`config.mk`:
```
export PLATFORM = asap7
export DESIGN_NAME = tlb_asid
export DESIGN_NICKNAME = d
export VERILOG_FILES = /design/src/rtl/tlb_asid.sv
export SDC_FILE = /design/constraint.sdc
export NUM_CORES = 2
export LEC_CHECK = 0
export BUFFER_PORTS_ARGS = -buffer_cell BUFx2_ASAP7_75t_R
export CAP_MARGIN = 10
export CORE_ASPECT_RATIO = 0.75
export CORE_MARGIN = 1.2
export CORE_UTILIZATION = 45
export CORNER = TC
export DETAILED_ROUTE_END_ITERATION = 6
export SYNTH_ARGS = -nofsm -noshare
export SYNTH_HDL_FRONTEND = slang
export SYNTH_SLANG_ARGS = --single-unit
```
`constraint.sdc`:
```
# times in ps, capacitances in fF
create_clock -name clk -period 850 [get_ports clk]
set_clock_uncertainty 20 [all_clocks]
set_input_delay 42.5 -clock clk [delete_from_list [all_inputs] [get_ports clk]]
set_output_delay 42.5 -clock clk [all_outputs]
set_load 3 [all_outputs]
```
`src/rtl/tlb_asid.sv`:
```
// Fully associative TLB with ASID tagging, mixed 4K/2M/1G pages, tree-PLRU
// replacement and registered lookup results.
module tlb_asid #(
    parameter int LG_N   = 3,
    parameter int ASID_W = 16,
    parameter int PA_W   = 56
) (
    input  logic              clk,
    input  logic              reset,
    input  logic              active,
    input  logic              req,
    input  logic [63:0]       va,
    input  logic [ASID_W-1:0] asid,
    input  logic [1:0]        priv,
    input  logic              is_store,
    input  logic              is_fetch,
    input  logic              sum,
    output logic              hit,
    output logic              fault,
    output logic              dirty,
    output logic [PA_W-1:0]   pa,
    input  logic              fill,
    input  logic [63:0]       fill_va,
    input  logic [ASID_W-1:0] fill_asid,
    input  logic [1:0]        fill_pgsize,
    input  logic [63:0]       fill_paddr,
    input  logic [5:0]        fill_perm,
    input  logic              flush,
    input  logic              flush_va_vld,
    input  logic [63:0]       flush_va,
    input  logic              flush_asid_vld,
    input  logic [ASID_W-1:0] flush_asid,
    output logic [63:0]       tlb_hits,
    output logic [63:0]       tlb_accesses
);

    localparam int N     = 1 << LG_N;
    localparam int PPN_W = PA_W - 12;
    localparam int P_R   = 0;
    localparam int P_W   = 1;
    localparam int P_X   = 2;
    localparam int P_U   = 3;
    localparam int P_G   = 4;
    localparam int P_D   = 5;

    logic [N-1:0]      valid;
    logic [ASID_W-1:0] e_asid [N];
    logic [27:0]       e_tag  [N];
    logic [1:0]        e_size [N];
    logic [PPN_W-1:0]  e_ppn  [N];
    logic [5:0]        e_perm [N];
    logic [N-2:0]      plru;

    // Tags hold va[39:12]; larger pages simply ignore their low tag bits.
    function automatic logic tag_eq(input logic [27:0] a, input logic [27:0] b,
                                    input logic [1:0] size);
        logic [27:0] mask;
        case (size)
            2'd0:    mask = 28'hFFC_0000;
            2'd1:    mask = 28'hFFF_FE00;
            default: mask = 28'hFFF_FFFF;
        endcase
        return ((a ^ b) & mask) == 28'h0;
    endfunction

    // Level k of the tree splits on way bit k; each bit points at the victim side.
    function automatic logic [N-2:0] plru_touch(input logic [N-2:0] bits,
                                                input logic [LG_N-1:0] way);
        int node;
        node = 1;
        for (int k = 0; k < LG_N; k++) begin
            bits[node-1] = ~way[k];
            node = 2 * node + int'(way[k]);
        end
        return bits;
    endfunction

    logic [N-1:0]      lk_match;
    logic [N-1:0]      fl_match;
    logic [N-1:0]      kill;
    logic [LG_N-1:0]   lk_idx;
    logic [LG_N-1:0]   fl_idx;
    logic [LG_N-1:0]   free_idx;
    logic [LG_N-1:0]   plru_victim;
    logic [LG_N-1:0]   victim;
    logic              lk_any;
    logic              lk_fault;
    logic [PA_W-1:0]   lk_pa;
    logic [N-2:0]      plru_next;
    logic              fill_do;
    logic              is_load;
    logic [5:0]        sel_perm;
    int                node;

    always_comb begin
        lk_match = '0;
        fl_match = '0;
        kill     = '0;
        for (int i = 0; i < N; i++) begin
            lk_match[i] = valid[i] & (e_perm[i][P_G] | (e_asid[i] == asid))
                        & tag_eq(e_tag[i], va[39:12], e_size[i]);
            fl_match[i] = valid[i] & (e_size[i] == fill_pgsize)
                        & (e_perm[i][P_G] | (e_asid[i] == fill_asid))
                        & tag_eq(e_tag[i], fill_va[39:12], fill_pgsize);
            case ({flush_va_vld, flush_asid_vld})
                2'b00:   kill[i] = 1'b1;
                2'b10:   kill[i] = tag_eq(e_tag[i], flush_va[39:12], e_size[i]);
                2'b01:   kill[i] = ~e_perm[i][P_G] & (e_asid[i] == flush_asid);
                default: kill[i] = ~e_perm[i][P_G] & (e_asid[i] == flush_asid)
                                 & tag_eq(e_tag[i], flush_va[39:12], e_size[i]);
            endcase
        end
    end

    // Descending scans so the lowest matching/free index is the one that sticks.
    always_comb begin
        lk_idx   = '0;
        fl_idx   = '0;
        free_idx = '0;
        for (int i = N - 1; i >= 0; i--) begin
            if (lk_match[i]) lk_idx = LG_N'(i);
            if (fl_match[i]) fl_idx = LG_N'(i);
            if (!valid[i])   free_idx = LG_N'(i);
        end
        plru_victim = '0;
        node = 1;
        for (int k = 0; k < LG_N; k++) begin
            plru_victim[k] = plru[node-1];
            node = 2 * node + int'(plru[node-1]);
        end
        if (|fl_match)
            victim = fl_idx;
        else if (!(&valid))
            victim = free_idx;
        else
            victim = plru_victim;
    end

    always_comb begin
        lk_any   = |lk_match;
        sel_perm = e_perm[lk_idx];
        is_load  = ~is_store & ~is_fetch;
        lk_fault = (is_fetch & ~sel_perm[P_X]) | (is_store & ~sel_perm[P_W])
                 | (is_load & ~sel_perm[P_R]) | (is_store & ~sel_perm[P_D])
                 | ((priv == 2'd0) & ~sel_perm[P_U])
                 | ((priv == 2'd1) & sel_perm[P_U] & (is_fetch | ~sum));
        lk_pa = {e_ppn[lk_idx], va[11:0]};
        case (e_size[lk_idx])
            2'd0:    lk_pa[29:0] = va[29:0];
            2'd1:    lk_pa[20:0] = va[20:0];
            default: ;
        endcase
    end

    // A fill in the same cycle as a hit is applied last so it ends up MRU.
    always_comb begin
        fill_do   = fill & (fill_pgsize != 2'd3) & ~flush;
        plru_next = plru;
        if (active & req & lk_any) plru_next = plru_touch(plru_next, lk_idx);
        if (fill_do)               plru_next = plru_touch(plru_next, victim);
    end

    always_ff @(posedge clk) begin
        if (reset) begin
            valid        <= '0;
            plru         <= '0;
            hit          <= 1'b0;
            fault        <= 1'b0;
            dirty        <= 1'b0;
            pa           <= '0;
            tlb_hits     <= '0;
            tlb_accesses <= '0;
        end else begin
            if (flush)
                valid <= valid & ~kill;
            else if (fill_do)
                valid[victim] <= 1'b1;
            plru <= plru_next;
            if (!active) begin
                hit   <= 1'b1;
                fault <= 1'b0;
                dirty <= 1'b0;
                pa    <= va[PA_W-1:0];
            end else begin
                hit   <= req & lk_any;
                fault <= req & lk_any & lk_fault;
                dirty <= req & lk_any & sel_perm[P_D];
                pa    <= lk_pa;
            end
            if (active & req) begin
                tlb_accesses <= tlb_accesses + 64'd1;
                if (lk_any) tlb_hits <= tlb_hits + 64'd1;
            end
        end
    end

    // Entry payload carries no reset; an entry is meaningless until valid is set.
    always_ff @(posedge clk) begin
        if (!reset && fill_do) begin
            e_asid[victim] <= fill_asid;
            e_tag[victim]  <= fill_va[39:12];
            e_size[victim] <= fill_pgsize;
            e_ppn[victim]  <= fill_paddr[PA_W-1:12];
            e_perm[victim] <= fill_perm;
        end
    end

    logic unused_bits;
    assign unused_bits = ^{va[63:40], fill_va[63:40], fill_va[11:0], flush_va[63:40],
                           flush_va[11:0], fill_paddr};

endmodule

```
==> results by group <==
Worst setup path
  • Category of the most critical setup path: flip-flop to flip-flop
  • Data required time at the worst endpoint: 921 ps
  • Worst path bufs/invs: 5
  • CP Max Fanout: 26
  • Critical Path Source Type: flip-flop
  • Launch instance of the worst register-to-register path: e_tag[6][20]
  • Kind of end point of the critical path: flip-flop
  • Max stage delay cell, worst path: DFFHQNx1_ASAP7_75t_R
  • Highest cell delay on the worst timing path: 86 ps
  • Critical Path AT: between 800 and 900 ps
  • Worst reg2reg setup slack: roughly 84 ps
  • Cells traversed along the worst timing path: AO222x2, OR4x1, OR5x1, OR4x1, AO33x2, AOI221x1, BUFx3, OR2x2, BUFx3, NOR3x1, OR4x1, AND4x1, OA21x2, BUFx2, OA31x2, BUFx2, BUFx2
  • Top cell family by delay on the critical path: simple AND/OR/NAND/NOR gates
  • Worst Reg2Reg Path Length in Cells: 17
  • Worst reg2reg endpoint: fault

Place
  • Detail Placement HPWL: approximately 16000 um
  • Last weighted congestion value of the routability-driven placer: a little over 0.6
  • Count of buffers inserted at the top-level ports: 411

Layout
  • # diodes: 0
  • Most frequent cells in the layout: 970 x DFFHQNx1_ASAP7_75t_R, 921 x BUFx2_ASAP7_75t_R, 847 x AO21x1_ASAP7_75t_R
  • Layout fillers: about 9000
  • Synth-to-Final Area Change: 8.90%
  • Number of nets in the layout: a little over 7000
  • Most common cell after layout, fill and taps aside: DFFHQNx1_ASAP7_75t_R
  • Fraction of layout instances using a drive strength above 1: 0.404

Logic synthesis
  • Avg Inst Size Synth: between 0.1 and 0.15 um2
  • Seq/Total Area, Yosys: 0.336
  • Count of different cell masters after synthesis: 44
  • Number of synthesized register bits: a little under 1000
  • Syn Nets: around 6700
  • Number of instances in the synthesized netlist: approximately 6400
  • Post-synthesis async set-or-reset flop share: 0
  • Post-synthesis cell area: 842 um2
  • YS warnings: 1
  • Top_reg_cell synth: DFFHQNx1_ASAP7_75t_R

Timing
  • Setup TNS: 0 ps
  • Setup Viol. Count Final: 0
  • Final count of pins violating max slew: 0
  • Period Utilization, post-route: 0.901
  • Hold Violations, Final: 0
  • Setup repair after global routing missed its margin: false
  • Final hold slack: 11.0 ps
  • Time the final worst path needs with I/O delays and setup: 766 ps
  • Transition time at the pin with the least slew margin: around 290 ps
  • FMAX: between 1 and 1.5 GHz
  • Slew HR: 0.0914

Route
  • Drt first pass iters: 4
  • Initial drt markers: 1332
  • Total length of routed wires: between 20000 and 25000 um
  • Antenna-violating nets left: 0
  • Wire length per cell: about 3.4 um
  • Drt drc: 0
  • Via count: 61700
  • Detailed-route vias per instance: about 8.5

CTS
  • CTS tree: built
  • Clock transition at the register clock pins on the worst setup and hold paths after CTS: between 20 and 25 ps
  • Total of cells resized after clock tree synthesis: 0
  • Total number of clock tree sinks: 970
  • Root buffer selected by CTS: BUFx16f_ASAP7_75t_R
  • Number of buffers on the longest clock path: 3
  • Clock network latency to the later pin of the worst-skew pair: about 100 ps
  • Maximum level of the CTS H-tree: 2
  • Number of buffers created by CTS: 53
  • Post-CTS setup-driven buffer insertion count: 0

Die
  • Initial Util: 0.453
  • Overall die area: roughly 2100 um2
  • Chip Height: 39.9 um
  • FP Rows: between 100 and 150
  • Area of the core region: between 1500 and 2000 um2
  • Die X: ~52 um
  • Number of top-level pins: ~510

Outcome
  • Result of the run: finished, final reports clean

Global routing
  • Total overflow reported by the global router: 0
  • Overall fraction of global-route tracks in use: 0.136
  • Largest net degree at the start of global routing: between 90 and 100
  • First-pass GRT wire length: ~34000 um
  • Vias in the first global route: around 52000

Pwr
  • Internal power summed over all cells: about 2700 uW
  • Share of total power consumed by net switching: 0.257
  • Standby leakage power: approximately 0.84 uW
  • Flop pwr share: 0.449
  • Net Switching: around 940 uW
  • Logic pwr share: 0.199
  • Relative contribution of the clock network to total power: 0.352
  • Pwr per Cell Area: between 3000 and 4000 nW/um2
  • Peak ir drop on the vdd network: between 2 and 3 mV

Min path
  • Hold-critical path depth: 5
  • Worst hold path class: input port to flip-flop
  • Hold worst-path end: e_ppn[6][28]
  • Startpoint of the worst hold path: fill_paddr[40]

Flow run
  • Max_cap viols: 0
## how the worst max path moves through the flow
| stage | startpoint | end | cells after the start |
|---|---|---|---|
| finish | e_tag[6][20] | fault | 17 |
| global placement | va[22] | tlb_hits[58] | 14 |
| detailed placement | va[22] | tlb_hits[58] | 14 |
| CTS | e_tag[6][20] | fault | 17 |
| floorplan | e_tag[2][17] | tlb_hits[58] | 14 |
| global route | e_tag[6][20] | fault | 17 |
## power groups by stage
stage          Clock [uW]  Combinational, uW  Sequential (uW)
5_1_grt              1330                752             1640
6_report             1290                727             1640
2_1_floorplan           0                605             1650
4_1_cts              1290                722             1640
3_3_place_gp            0                666             1680
3_5_place_dp            0                670             1680
## metrics by stage
stage	instance area [um2]	total power (uW)	util	worst slack, ps	cells
after floorplan	842	2250	-	228	6377
after global placement	849	2350	0.456	131	6657
after detailed placement	849	2350	0.456	130	6657
after CTS	917	3650	0.493	103	7260
after global routing	917	3720	0.493	79.6	7260
final	917	3650	0.493	84.4	7260
## registers in the layout, summed over array words and instances (netlist names), 7 cells and up
name          count
e_tag           224
e_size           16
e_asid          128
tlb_hits         64
e_perm           48
pa               56
valid             8
tlb_accesses     64
e_ppn           352
plru              7
## kinds of logic after synthesis
logic type | Yosys count | share of synthesized area
compound gates | 1474 | 0.181
simple gates | 2112 | 0.230
buf+inv | 835 | 0.0645
xor+xnor | 986 | 0.189
flops | 970 | 0.336
## worst min-delay path: stages
cell                delay (ps)
BUFx2_ASAP7_75t_R           16
BUFx2_ASAP7_75t_R           20
BUFx2_ASAP7_75t_R           19
BUFx2_ASAP7_75t_R           25
AO21x1_ASAP7_75t_R          24
## Yosys cell counts (52+ instances only)
cell	number	area [um2]
DFFHQNx1_ASAP7_75t_R	970	283
OAI21x1_ASAP7_75t_R	52	6.07
AND4x1_ASAP7_75t_R	76	7.76
AO21x1_ASAP7_75t_R	847	74.1
OR5x1_ASAP7_75t_R	104	12.1
AND3x1_ASAP7_75t_R	81	7.09
NOR2x1_ASAP7_75t_R	764	66.8
XOR2x2_ASAP7_75t_R	330	52.9
OA21x2_ASAP7_75t_R	197	20.1
XNOR2x2_ASAP7_75t_R	612	98.2
BUFx2_ASAP7_75t_R	490	35.7
NAND2x1_ASAP7_75t_R	211	18.5
OR4x1_ASAP7_75t_R	168	17.1
AND2x2_ASAP7_75t_R	365	31.9
OR3x1_ASAP7_75t_R	250	21.9
INVx1_ASAP7_75t_R	285	12.5
OA211x2_ASAP7_75t_R	110	12.8
## cell type report
class	instances	area, um2	share of cell area
multi-input cells	4572	505	0.551
clock inverters	17	2.95	0.00321
repair buffers	989	75.2	0.0820
clock buffers	81	28.5	0.0311
flip-flops and latches	970	283	0.308
well taps	346	10.1	0.0110
inverters	285	12.5	0.0137
## what timing repair did
item	in CTS	in global routing
endpoints found under the hold margin	824	0
hold buffers	505	0
setup endpoints to repair	0	0
## metal layers
metal / track usage / up-vias / wire (um)
M6: 0.000793 / 2 / 15
M1: - / 22400 / -
M5: 0.0202 / 2 / 605
M4: 0.0553 / 466 / 3460
M7: 0.000133 / - / 2
M2: 0.342 / 34600 / 9990
M3: 0.250 / 4256 / 10600
No activity file was read; power rests on OpenSTA's default activity.
